[config.mk]
export PLATFORM = ihp-sg13g2
export DESIGN_NAME = pm_loader
export DESIGN_NICKNAME = d
export VERILOG_FILES = /design/src/rtl/pm_loader.sv
export SDC_FILE = /design/constraint.sdc
export NUM_CORES = 1
export LEC_CHECK = 0
export BUFFER_PORTS_ARGS = -buffer_cell sg13g2_buf_2
export CELL_PAD_IN_SITES_DETAIL_PLACEMENT = 0
export CELL_PAD_IN_SITES_GLOBAL_PLACEMENT = 2
export CORE_ASPECT_RATIO = 1.25
export CORE_MARGIN = 30
export CORE_UTILIZATION = 39
export CTS_CLUSTER_SIZE = 5
export DETAILED_ROUTE_END_ITERATION = 10
export GPL_TIMING_DRIVEN = 0
export PLACE_DENSITY_LB_ADDON = 0.1
export SYNTH_ARGS = -nofsm -noshare
export SYNTH_HDL_FRONTEND = slang
export SYNTH_SLANG_ARGS = --single-unit
[constraint.sdc]
create_clock -name clk -period 1.8 [get_ports clk]
set_input_delay 0 -clock clk [delete_from_list [all_inputs] [get_ports clk]]
set_output_delay 0 -clock clk [all_outputs]
set_load 0.02 [all_outputs]
[src/rtl/pm_loader.sv]
// Boot loader for instruction memory: parses a length/word/checksum byte stream,
// writes each assembled word at consecutive addresses, and releases the CPU only on a good checksum.
module pm_loader #(
    parameter int                ADDR_W    = 16,
    parameter logic [ADDR_W-1:0] BASE_ADDR = '0,
    parameter int                MAX_WORDS = 1024
) (
    input  logic              clk,
    input  logic              reset,
    input  logic              start,
    input  logic [7:0]        byte_in,
    input  logic              byte_valid,
    output logic              byte_ready,
    output logic              pm_we,
    output logic [ADDR_W-1:0] pm_addr,
    output logic [31:0]       pm_wdata,
    output logic              cpu_hold,
    output logic              done,
    output logic              error
);

    typedef enum logic [2:0] {
        IDLE, LEN_HI, LEN_LO, DATA, WRITE, CHECK, DONE, ERR
    } state_t;

    state_t            r_state, w_next;
    logic [15:0]       r_count, r_idx;
    logic [7:0]        r_csum;
    logic [1:0]        r_bcnt;
    logic [23:0]       r_word;
    logic              r_byte_ready, r_pm_we, r_cpu_hold, r_done, r_error;
    logic [ADDR_W-1:0] r_pm_addr;
    logic [31:0]       r_pm_wdata;

    logic        w_accept, w_start;
    logic [15:0] w_len, w_idx_inc;

    always_comb begin
        w_accept  = byte_valid && r_byte_ready;
        w_start   = start && (r_state inside {IDLE, DONE, ERR});
        w_len     = {r_count[15:8], byte_in};
        w_idx_inc = r_idx + 16'd1;
        w_next    = r_state;
        case (r_state)
            IDLE, DONE, ERR: if (start) w_next = LEN_HI;
            LEN_HI: if (w_accept) w_next = LEN_LO;
            LEN_LO: if (w_accept) begin
                if (32'(w_len) > MAX_WORDS) w_next = ERR;
                else if (w_len == 16'd0)    w_next = CHECK;
                else                        w_next = DATA;
            end
            DATA:   if (w_accept && r_bcnt == 2'd3) w_next = WRITE;
            WRITE:  w_next = (w_idx_inc == r_count) ? CHECK : DATA;
            CHECK:  if (w_accept) w_next = (byte_in == r_csum) ? DONE : ERR;
            default: w_next = IDLE;
        endcase
    end

    // Outputs are registered from the next state so they line up with the state they describe.
    always_ff @(posedge clk) begin
        if (reset) begin
            r_state      <= IDLE;
            r_count      <= '0;
            r_idx        <= '0;
            r_csum       <= '0;
            r_bcnt       <= '0;
            r_word       <= '0;
            r_byte_ready <= 1'b0;
            r_pm_we      <= 1'b0;
            r_pm_addr    <= '0;
            r_pm_wdata   <= '0;
            r_cpu_hold   <= 1'b1;
            r_done       <= 1'b0;
            r_error      <= 1'b0;
        end else begin
            r_state      <= w_next;
            r_byte_ready <= (w_next inside {LEN_HI, LEN_LO, DATA, CHECK});
            r_pm_we      <= (w_next == WRITE);
            r_done       <= (w_next == DONE);
            r_error      <= (w_next == ERR);
            r_cpu_hold   <= (w_next != DONE);

            if (w_start) begin
                r_csum <= '0;
                r_idx  <= '0;
                r_bcnt <= '0;
            end else if (w_accept) begin
                case (r_state)
                    LEN_HI: begin
                        r_count[15:8] <= byte_in;
                        r_csum        <= r_csum ^ byte_in;
                    end
                    LEN_LO: begin
                        r_count[7:0] <= byte_in;
                        r_csum       <= r_csum ^ byte_in;
                    end
                    DATA: begin
                        r_word <= {r_word[15:0], byte_in};
                        r_bcnt <= r_bcnt + 2'd1;
                        r_csum <= r_csum ^ byte_in;
                    end
                    default: ;
                endcase
            end

            if (w_next == WRITE) begin
                r_pm_addr  <= BASE_ADDR + ADDR_W'(r_idx);
                r_pm_wdata <= {r_word, byte_in};
            end
            if (r_state == WRITE) r_idx <= w_idx_inc;
        end
    end

    assign byte_ready = r_byte_ready;
    assign pm_we      = r_pm_we;
    assign pm_addr    = r_pm_addr;
    assign pm_wdata   = r_pm_wdata;
    assign cpu_hold   = r_cpu_hold;
    assign done       = r_done;
    assign error      = r_error;

endmodule
* After elaboration in Yosys (flattened, before gate mapping)
Cells that the tools add are included.
** Storage, ports and cells
- Register bits after elaboration :: 122
- Latch bits :: 0
- RAM bits :: 0
- Memory bits (read-only) :: 0
- Bits of input ports :: 12
- Output and inout port bits :: 53
- Word-level logic and storage cells :: 65
- Memories kept :: 0
** Cells by class
- $add $sub $neg :: 2
- Multipliers :: 0
- Div/mod/pow operators :: 0
- Order comparisons :: 1
- Eq/ne operators :: 18
- Shifts and indexed selects :: 0
- Mux-type cells :: 12
- Bitwise gates (word level) :: 2
- Reduce and logical (&&, ||, !) cells :: 16
** Operators with widths (count)
- 16-bit 2-to-1 mux :: 2
- 3-bit == test (second input constant) :: 8
- 3-bit 2-to-1 mux :: 8
- 3-bit one-hot mux with 6 select lines :: 1
- 16-bit by 1-bit adder with 16-bit output (second input constant) :: 1
- 16-bit == test :: 1
- 16-bit by 11-bit > comparator with 1-bit output (second input constant) :: 1
- 16-bit logical NOT :: 1
- 3-bit by 2-bit == test with 1-bit output (second input constant) :: 4
- 3-bit AND reduction :: 3
- 8-bit == test :: 1
- 8-bit bitwise XOR :: 1
- 3-bit by 1-bit == test with 1-bit output (second input constant) :: 2
- 3-bit OR reduction :: 2
- 2-bit AND reduction :: 2
- 4-bit nonzero test :: 1
- 1-bit logical AND :: 3
- 3-bit logical NOT :: 1
- 3-bit != test (second input constant) :: 1
- 3-bit nonzero test :: 1
- 2-bit by 1-bit adder with 2-bit output (second input constant) :: 1
- 2-bit == test (second input constant) :: 1
- 2-bit nonzero test :: 1
- 2-bit OR reduction :: 1
- other kinds (2) :: 2

* Longest topological paths before layout
Gate-level depths: netlist (run 1).
- Depth in word-level cells :: 7
- Mapped depth :: 10
- Mapped depth without buffers :: 6

* Least setup slack after synthesis (run 1)
OpenSTA, ideal clock, no wires.
- Path type :: register to register
- From :: reg r_idx[6]
- To :: reg r_state[2]
- Arrival :: 1181 ps
- Path slack :: 502 ps
- Cell stages (with the launch flop) :: 9
- Cell sequence :: dfrbpq_1 -> buf_8 -> nand4_1 -> buf_2 -> nor4_2 -> xnor2_1 -> nand3b_1 -> a221oi_1 -> a21o_1
** Between the ends
- Word-level cells in the longest chain between the ends :: 4
** Ends and longest elaborated chain
- from (decl) :: line 27 : logic [15:0] r_count, r_idx;
- from (signal assigned) :: line 110 : if (r_state == WRITE) r_idx <= w_idx_inc;
- 16-bit by 1-bit adder with 16-bit output :: line 42 : w_idx_inc = r_idx + 16'd1;
- 16-bit == test :: line 53 : WRITE: w_next = (w_idx_inc == r_count) ? CHECK : DATA;
- 3-bit 2-to-1 mux :: line 53
- 3-bit one-hot mux with 6 select lines :: line 44 : case (r_state)
- to (signal assigned) :: line 76 : r_state <= w_next;
- to (decl) :: line 26 : state_t r_state, w_next;
No other way between the ends.
A chain may end at the register's enable or synchronous reset.

* Final worst setup path (run 1)
- From :: reg r_state[2]
- To :: reg r_done, in the netlist done
** Between the ends
- Word-level cells in the longest chain between the ends :: 4
- Elaborated cells on any way between the ends :: 16
- Classes of those cells :: eq/ne: 8; mux: 6; reduce/logical: 2
** Ends and longest elaborated chain
- 3-bit == test or 3-bit logical NOT (tied branches) :: line 44
- 3-bit OR reduction :: line 44
- 3-bit one-hot mux with 6 select lines (*) :: line 44
- 3-bit == test (*) :: line 79 : r_done <= (w_next == DONE);
- to (signal assigned) :: line 79
- to (decl) :: line 31 : logic r_byte_ready, r_pm_we, r_cpu_hold, r_done, r_error;
Mark *: on every way between the ends. The rest lies on a longest branch, timed or not.

==> reports/metrics.yaml, run 1 <==
outcome: "finished with violations"
failed_checks: "fanout limit"
grt.total_usage_pct: 6.70
cp.arrival_ns: 1.90
cap_viol_max_count: 0
drv_fanout: 1
worstHoldStart: "start"
placed_cells: 945
slowest_stage: "a21oi_1"
n_antenna_cell: 0
dr_wl_metal4_um: 527
critPathMaxStageDelay_ns: 0.21
seq_area_frac_synth_pct: 52.4
peakVddDrop_mv: 23.4
dr.pass1.iters: 4
cp_num_buf_inv: 5
dieArea_um2: 53500
hpwlAfterDp_mm: 20.4
cts_buffers: 49
swShare_pct: 15.7
routedWlPerCell_um: 25.9
seq_power_share_pct: 48.7
drive_above_1_share_pct: 14.7
die_w_um: 213
rsz0062_at_grt: "false"
synth_cell_types: 34
cts_tree: "done"
clock_sinks: 122
rrSetupSlack_ns: 0.14
fmax_mhz: 601
cts_max_level: 5
avgViaCountPerCell: 5.48
comb_power_share_pct: 2.8
cp_top_family: "buffers and inverters"
synth-simple-area-share_pct: 23.3
p_leak_nw: 944
ioPinCount: 65
finalMaxSlewViolations: 0
setup-violations-final: 0
rr_worst_depth: 9
synth.area.top_cells: "dfrbpq_1 52%, nand2_1 13%, a21oi_1 9.4%, buf_1 3.1%, xor2_1 2.4%"
end_kind: "register"
grt-ovfl-total: 0
yosysTopAreaCell: "dfrbpq_1"
antenna_found_initial: 0
metal2Wirelength_mm: 14.1
clock_path_buffers: 3
maxSlewHeadroom_pct: 78.5
clk_latency_ns: 0.37
clkTransAtPathRegs_ns: 0.02
post-route-util_pct: 51.6
min_path_cells: 5
tns_ns: 0
crit_required_ns: 2.03
grt_pass1_vias: 5898
wl_mm: 26.3
metal3WireLength_mm: 11.7
crit_chain: "buf_2 -> buf_2 -> buf_2 -> buf_1 -> nor4_2 -> buf_1 -> o21ai_1 -> a21oi_1 -> and3_1"
portBuffers: 55
internal_power_mw: 6.39
cpMostUsedCell: "buf_2"
min_to: "r_bcnt[1]"
synth_area_um2: 11400
fin_nets: 1021
hold_class: "primary input to register"
avgSynthCellArea_um2: 15.7
std_cell_rows: 50
core_um2: 28800
ys_warn_count: 1
taps: 0
fin_cells: 1013
synthCells: 727
grt_start_max_net_pins: 17
drt_iter0_markers: 216
vias: 5549
die_y_um: 251
area_growth_pct: 30.4
min_period_over_period_pct: 92.5
synth_top_cell_area_share_pct: 52.4
synth_xor_area_share_pct: 4.20
synth_compound_area_share_pct: 12.8
fin_skew_ns: 0.00439
crit-reg2reg-launch: "r_state[2]"
start_util_pct: 39.6
synthMuxAreaShare_pct: 0.477
min_period_ns: 1.66
synth.ff_latch_count: 122
drc: 0
cts_root_buf: "buf_8"
worst_r2r_endpoint: "done"
power_density_nw_per_um2: 510
hold_viol_final: 0
synth_comb_area_leader: "simple AND/OR/NAND/NOR gates"
p_sw_mw: 1.19
setup.worst_path.start_class: "register"
finalWeightedCongestion: 0.499
cp_max_fo: 8
worst_pin_slew_ns: 0.538
grt_pass1_wl_mm: 40.5
clockPowerShare_pct: 48.5
postRouteAntennaNets: 0
worstSetupPathType: "register to register"
[Yosys cell counts, drive strengths merged]
| cell | count |
|---|---|
| nand2 | 199 |
| dfrbpq | 122 |
| a21oi | 118 |
| buf | 71 |
| nor2 | 39 |
| o21ai | 28 |
| xor2 | 19 |
| inv | 18 |
| nor3 | 15 |
| nand4 | 14 |
| xnor2 | 14 |
| nor4 | 10 |
| nand3 | 8 |
| and2 | 7 |
| and4 | 6 |
| nand3b | 6 |
| a22oi | 5 |
| and3 | 5 |
| a221oi | 4 |
| nor2b | 4 |
| or2 | 4 |
| mux2 | 3 |
| or4 | 3 |
| a21o | 2 |
| nand2b | 2 |
| tiehi | 1 |
[layout by cell type, fill, tap and decap left out, drive strengths merged]
master | Yosys | final
tiehi | 1 | 122
a221oi | 4 | 4
xnor2 | 14 | 14
xor2 | 19 | 19
and3 | 5 | 5
or4 | 3 | 3
nand2 | 199 | 199
nor2b | 4 | 4
a21oi | 118 | 118
nor2 | 39 | 39
or2 | 4 | 4
a21o | 2 | 2
o21ai | 28 | 28
mux2 | 3 | 3
nor3 | 15 | 15
and2 | 7 | 7
nand3 | 8 | 8
inv | 18 | 24
nand2b | 2 | 2
dfrbpq | 122 | 122
buf | 71 | 219
and4 | 6 | 6
nand3b | 6 | 6
nor4 | 10 | 10
dlygate4sd3 | 0 | 11
a22oi | 5 | 5
nand4 | 14 | 14
[layer usage]
| metal | global-route usage, % | vias up | share of wire (%) |
|---|---|---|---|
| Metal1 | - | 2965 | - |
| Metal2 | 16.6 | 2504 | 54 |
| Metal3 | 10.8 | 80 | 44 |
| Metal4 | 0.0165 | 0 | 2.0 |
| Metal5 | 0 | - | 0 |
[area by class of cell]
class,instances,area [um2]
Clock inverter,6,32.7
Sequential cell,122,5980
Fill cell,1714,14000
Buffer,71,671
Clock buffer,49,1500
Inverter,18,98.0
Tie cell,122,885
Timing Repair Buffer,110,1030
Multi-Input combinational cell,515,4680
[worst min-delay path, cell delays in order]
cell and delay, ns:
buf_2 0.09, o21ai_1 0.06, nand2_1 0.05, buf_1 0.11
nor2_1 0.05
[worst max path at each step]
stage | slack, ns | start | depth (start not counted) | endpoint
after floorplan | 0.50 | r_idx[6] | 8 | r_state[2]
after global placement | 0.20 | r_idx[0] | 8 | r_state[2]
after detailed placement | -0.13 | r_state[0] | 13 | pm_wdata[12]
after CTS | 0.004 | r_idx[6] | 9 | r_state[2]
after global routing | 0.01 | r_state[0] | 13 | pm_wdata[7]
final | 0.14 | r_state[2] | 9 | done
[power groups by stage]
| stage | logic (mW) | clock network (mW) | registers (mW) |
|---|---|---|---|
| final | 0.212 | 3.68 | 3.70 |
| after CTS | 0.209 | 3.71 | 3.70 |
| after global placement | 0.182 | 0 | 3.72 |
| after floorplan | 0.125 | 0 | 3.72 |
| after detailed placement | 0.195 | 0 | 3.72 |
| after global routing | 0.240 | 3.86 | 3.69 |
[metrics by stage]
stage / power, mW / instance area, um2 / hold WS (ns) / setup slack [ns]
floorplan: 3.85 / 12300 / 0.192 / 0.502
global placement: 3.91 / 12800 / 0.248 / 0.195
detailed placement: 3.92 / 13100 / 0.247 / -0.135
CTS: 7.62 / 14800 / 0.0122 / 0.00444
global route: 7.80 / 14900 / 0.0636 / 0.0101
finish: 7.58 / 14900 / 0.0266 / 0.135
[sequential cells by signal, summed over array words and instances (netlist names)]
name and flops:
byte_ready 1, cpu_hold 1, done 1, error 1
pm_addr 16, pm_wdata 32, pm_we 1, r_bcnt 2
r_count 16, r_csum 8, r_idx 16, r_state 3
r_word 24
[cells by family (layout without fill, tap and decap cells)]
kind of cell	Yosys count	in the layout
muxes	3	3
DFF	122	122
buffers and inverters	89	254
and+or+nand+nor	322	322
xor gates and xnor gates	33	33
AOI/OAI and AO/OA	157	157
other	1	122
[timing repair]
| action | CTS | global route |
|---|---|---|
| endpoints found under the hold margin | 33 | 0 |
| endpoints found under the setup margin | 17 | 30 |
| hold buffers | 11 | 0 |
| setup buffers | 0 | 2 |
| resized for setup | 5 | 12 |
| pin swaps | 0 | 2 |
(Power assumes the default switching activity.)
==> run 2: changes to the inputs <==
GPL_TIMING_DRIVEN = unset   (was 0)
==> run 2 against run 1 <==
Effect of this change:
- first-iteration DRC count decreased by 8.3%
- the run still ends with fanout limit unresolved
- global-route usage is 0.66 points lower
- largest power group unchanged
- final area is 3.5% lower
- critical endpoint is now r_state[2]
==> reports/metrics.yaml, run 2 (synthesis gave the netlist of run 1 again) <==
cts-resized-gates: 0  # -5
fmax_mhz: 609  # +1.3%
finalWeightedCongestion: 0.498  # -0.20%
crit_required_ns: 2.05  # +0.02 ns
failed_checks: "fanout limit"
portBuffers: 64  # +16%
hpwlAfterDp_mm: 18.1  # -11%
cp_max_fo: 8  # unchanged
drv_fanout: 1  # unchanged
drc: 0  # unchanged
clkTransAtPathRegs_ns: 0.02  # about the same
worst_pin_slew_ns: 0.505  # -0.0332 ns
start_util_pct: 39.6  # unchanged
whs_ns: 0.0169  # -0.00975 ns
grt_pass1_wl_mm: 37.1  # -8.6%
fin_nets: 974  # -4.6%
die_y_um: 251  # unchanged
vias: 5348  # -3.6%
area_growth_pct: 25.8
postRouteAntennaNets: 0  # unchanged
cts_setup_buffers: 0  # unchanged
drive_above_1_share_pct: 12.9  # -1.8 points
cts_buffers: 49  # unchanged
min_period_ns: 1.64  # -0.0213 ns
worst_r2r_endpoint: "r_state[2]"
grt-ovfl-total: 0  # unchanged
largest_register_ffs: 32  # unchanged
nFillCells: 1716  # +0.12%
endpoint: "r_state[2]"
p_leak_nw: 971  # +2.8%
cts_tree: "done"
final_cell_mix: "198 x nand2_1, 122 x dfrbpq_1, 122 x tiehi, 118 x a21oi_1, 67 x buf_2"
peakVddDrop_mv: 7.37  # -69%
maxSlewHeadroom_pct: 79.9  # +1.3 points
critPathLaunch: "r_idx[2]"
worstSetupPathType: "register to register"
taps: 0  # unchanged
grt_pass1_vias: 5690  # -3.5%
rrSetupSlack_ns: 0.16  # +0.02 ns
outcome: "finished with violations"
cts_hold_buffers: 9  # -2
setup.worst_path.start_class: "register"
dieArea_um2: 53500  # unchanged
finalMaxSlewViolations: 0  # unchanged
cap_viol_max_count: 0  # unchanged
clock_path_buffers: 3  # unchanged
rsz0062_at_grt: "false"
cts_root_buf: "buf_8"
antenna_found_initial: 0  # unchanged
min_period_over_period_pct: 91.3  # -1.2 points
cts_max_level: 5  # unchanged
drt_iter0_markers: 198  # -8.3%
avgViaCountPerCell: 5.54  # +1.1%
wl_mm: 23.5  # -10%
routedWlPerCell_um: 24.3  # -6.1%
fin_skew_ns: 0.00939  # +0.00500 ns
setup-violations-final: 0  # unchanged
hold_class: "primary input to register"
tns_ns: 0  # unchanged
grt.total_usage_pct: 6.05  # -0.66 points
dr.pass1.iters: 5  # +1
std_cell_rows: 50  # unchanged
die_w_um: 213  # unchanged
end_kind: "register"
grt_start_max_net_pins: 17  # unchanged
clock_sinks: 122  # unchanged
rr_worst_depth: 6  # -3
cp.arrival_ns: 1.89  # about the same
crit-reg2reg-launch: "r_idx[2]"
n_antenna_cell: 0  # unchanged
layout_commonest_cell: "nand2_1"
power_density_nw_per_um2: 526  # +3.2%
ioPinCount: 65  # unchanged
hold_viol_final: 0  # unchanged
core_um2: 28800  # unchanged
clk_latency_ns: 0.37  # about the same
run 2: changes by cell type in the layout (fill, tap and decap cells not counted), sizes merged:
cell | previous run | this run
buf | 219 | 174
dlygate4sd3 | 11 | 9
run 2: layer usage:
layer	track usage, %	share of wire (%)	up-vias	wire length, um
Metal1	-	-	2869	-
Metal2	14.5	53	2421	12400
Metal3	10.0	46	58	10800
Metal4	0.107	1.4	0	321
Metal5	0	0	-	0
run 2: area by class of cell:
type / count / area (um2) / share of cell area, %
tie: 122 / 885 / 6.17
multi-input combinational: 515 / 4660 / 32.5
sequential: 122 / 5980 / 41.6
timing repair buffer: 134 / 1200 / 8.35
clock buffer: 49 / 1500 / 10.5
inverter: 18 / 98.0 / 0.683
clock inverter: 6 / 32.7 / 0.228
run 2: how the worst min path moves through the flow:
stage,cells past startpoint,start,end
floorplan,0,cpu_hold,cpu_hold
global placement,1,pm_we,pm_we
detailed placement,1,done,done
CTS,4,start,r_csum[6]
global route,4,start,r_csum[6]
finish,4,start,r_csum[6]
run 2: critical path, cell delays in order, from the launching register on:
cell and delay [ns]:
dfrbpq_1 0.27, nand4_1 0.36, nor4_2 0.31, nand4_1 0.17, and4_1 0.14, a221oi_1 0.14, a21o_1 0.13
run 2: through the flow:
| stage | worst slack (ns) | instance area (um2) | power, mW | util, % | cells |
|---|---|---|---|---|---|
| after floorplan | 0.502 | 12300 | 3.85 | - | 848 |
| after global placement | 0.283 | 12700 | 3.90 | 43.9 | 902 |
| after detailed placement | 0.181 | 12700 | 3.90 | 43.9 | 902 |
| after CTS | 0.156 | 14400 | 7.59 | 49.8 | 966 |
| after global routing | 0.0235 | 14400 | 7.76 | 49.8 | 966 |
| final | 0.157 | 14400 | 7.55 | 49.8 | 966 |
run 2: report_power, final:
group | internal [mW] | switching [mW]
clock network | 2.64 | 1.02
logic | 0.0564 | 0.132
registers | 3.69 | 0.0115
==> run 3: changes to the inputs <==
CORE_ASPECT_RATIO = unset   (was 1.25)
==> run 3 against run 2 <==
Effect of this change:
- the run still ends with fanout limit unresolved
- critical path depth unchanged
- non-clock buffer count grew 2
- die area fell by 0.24%
- critical path type unchanged
- highest routed layer is now Metal5
==> reports/metrics.yaml, run 3 (synthesis gave the netlist of run 1 again) <==
portBuffers: 64  # unchanged
grt_start_max_net_pins: 17  # unchanged
p_sw_mw: 1.19  # +2.3%
vias: 5431  # +1.6%
area_growth_pct: 25.9
fmax_mhz: 627  # +3.0%
postRouteAntennaNets: 0  # unchanged
wl_mm: 23.9  # +1.7%
cts_hold_buffers: 9  # unchanged
cap_viol_max_count: 0  # unchanged
clk_latency_ns: 0.38  # about the same
grt.total_usage_pct: 6.09  # +0.044 points
ioPinCount: 65  # unchanged
p_leak_nw: 981  # +1.0%
clkTransAtPathRegs_ns: 0.02  # about the same
metal2Wirelength_mm: 11.9  # -3.7%
setup.worst_path.start_class: "register"
std_cell_rows: 45  # -10%
dr.pass1.iters: 4  # -1
die_w_um: 231  # +8.5%
worst_r2r_endpoint: "r_state[2]"
crit-reg2reg-launch: "r_idx[5]"
end_kind: "register"
crit_required_ns: 2.04  # about the same
critPathLaunch: "r_idx[5]"
grt_pass1_vias: 5732  # +0.74%
cts-resized-gates: 0  # unchanged
cts_setup_buffers: 0  # unchanged
grt-ovfl-total: 0  # unchanged
min_period_over_period_pct: 88.6  # -2.6 points
nFillCells: 1730  # +0.82%
drc: 0  # unchanged
n_antenna_cell: 0  # unchanged
hpwlAfterDp_mm: 18.2  # +0.20%
final_cell_mix: "198 x nand2_1, 122 x dfrbpq_1, 122 x tiehi, 118 x a21oi_1, 66 x buf_2"
core_um2: 29000  # +0.47%
worstSetupPathType: "register to register"
cp_max_fo: 8  # unchanged
antenna_found_initial: 0  # unchanged
swShare_pct: 15.8  # +0.30 points
power_density_nw_per_um2: 528  # +0.28%
start_util_pct: 39.4  # -0.19 points
grt_pass1_wl_mm: 38.0  # +2.6%
seq_area_um2: 5980  # unchanged
dieArea_um2: 53400  # -0.24%
fin_nets: 976  # +0.21%
power.total_mw: 7.58  # +0.38%
placed_cell_area_um2: 12700  # about the same
setup-violations-final: 0  # unchanged
finalMaxSlewViolations: 0  # unchanged
rrSetupSlack_ns: 0.20  # +0.05 ns
hold_class: "primary input to register"
internal_power_mw: 6.39  # about the same
drt_iter0_markers: 280  # +41%
largest_register_ffs: 32  # unchanged
placed_cells: 903  # +0.11%
layout_commonest_cell: "nand2_1"
comb_power_share_pct: 2.5  # about the same
worst_pin_slew_ns: 0.430  # -0.0747 ns
drive_above_1_share_pct: 12.7  # -0.23 points
cp.arrival_ns: 1.84  # -0.05 ns
rr_worst_depth: 6  # unchanged
fin_cells: 968  # +0.21%
clock_sinks: 122  # unchanged
hold_viol_final: 0  # unchanged
drv_fanout: 1  # unchanged
cts_buffers: 49  # unchanged
cts_root_buf: "buf_8"
avgViaCountPerCell: 5.61  # +1.3%
maxSlewHeadroom_pct: 82.8  # +3.0 points
rsz0062_at_grt: "false"
failed_checks: "fanout limit"
finalWeightedCongestion: 0.518  # +4.1%
die_y_um: 231  # -8.0%
tns_ns: 0  # unchanged
cts_max_level: 5  # unchanged
clock_path_buffers: 3  # unchanged
endpoint: "r_state[2]"
metal3WireLength_mm: 11.5  # +6.3%
peakVddDrop_mv: 10.5  # +42%
taps: 0  # unchanged
dr_wl_metal4_um: 489  # +52%
clockPowerShare_pct: 48.7  # +0.2 points
cts_tree: "done"
min_period_ns: 1.60  # -0.0476 ns
fin_skew_ns: 0.0214  # +0.0120 ns
routedWlPerCell_um: 24.7  # +1.5%
multi_input_area_um2: 4660  # unchanged
outcome: "finished with violations"
final_area_um2: 14400  # +0.10%
seq_power_share_pct: 48.8  # -0.2 points
[run 3: cell types whose count changed in the layout (fill, tap and decap cells not counted)]
cell / change
buf_1: +3
buf_2: -1
buf_4: -1
dlygate4sd3_1: +1
[run 3: critical path: stages (launching register included)]
cell and delay, ns:
dfrbpq_1 0.26, nand4_1 0.32, nor4_2 0.29, nand4_1 0.17, and4_1 0.14, a221oi_1 0.15
a21o_1 0.14
[run 3: stage by stage]
| step | worst slack [ns] | hold WS [ns] | util (%) |
|---|---|---|---|
| finish | 0.204 | 0.0987 | 49.6 |
| global route | 0.0489 | 0.0763 | 49.6 |
| CTS | 0.188 | 0.0169 | 49.5 |
| detailed placement | 0.211 | 0.246 | 43.7 |
| global placement | 0.214 | 0.247 | 43.7 |
| floorplan | 0.502 | 0.192 | - |
[run 3: power by group through the flow]
stage / sequential, mW / clock [mW] / combinational [mW]
finish: 3.70 / 3.69 / 0.191
global route: 3.70 / 3.90 / 0.217
CTS: 3.70 / 3.74 / 0.186
detailed placement: 3.73 / 0 / 0.172
global placement: 3.73 / 0 / 0.173
floorplan: 3.72 / 0 / 0.125
[run 3: final cells by class]
class,count,share of cell area (%)
flip-flops and latches,122,41.6
multi-input cells,515,32.4
clock buffers,49,10.5
repair buffers,136,8.45
tie cells,122,6.16
inverters,18,0.682
clock inverters,6,0.227
[run 3: worst min-delay path by stage]
stage / start / endpoint / slack (ns) / depth (start not counted)
2_1_floorplan: cpu_hold / cpu_hold / 0.19 / 0
3_3_place_gp: pm_we / pm_we / 0.25 / 1
3_5_place_dp: pm_we / pm_we / 0.25 / 1
4_1_cts: byte_in[2] / pm_wdata[2] / 0.02 / 4
5_1_grt: byte_valid / byte_ready / 0.08 / 6
6_report: byte_valid / r_word[0] / 0.1 / 6
[run 3: layer usage]
metal | global-route usage (%) | vias to the layer above | share of wire, %
Metal5 | 0 | - | 0.063
Metal2 | 14.1 | 2442 | 50
Metal3 | 10.6 | 113 | 48
Metal1 | - | 2872 | -
Metal4 | 0.0403 | 4 | 2.0
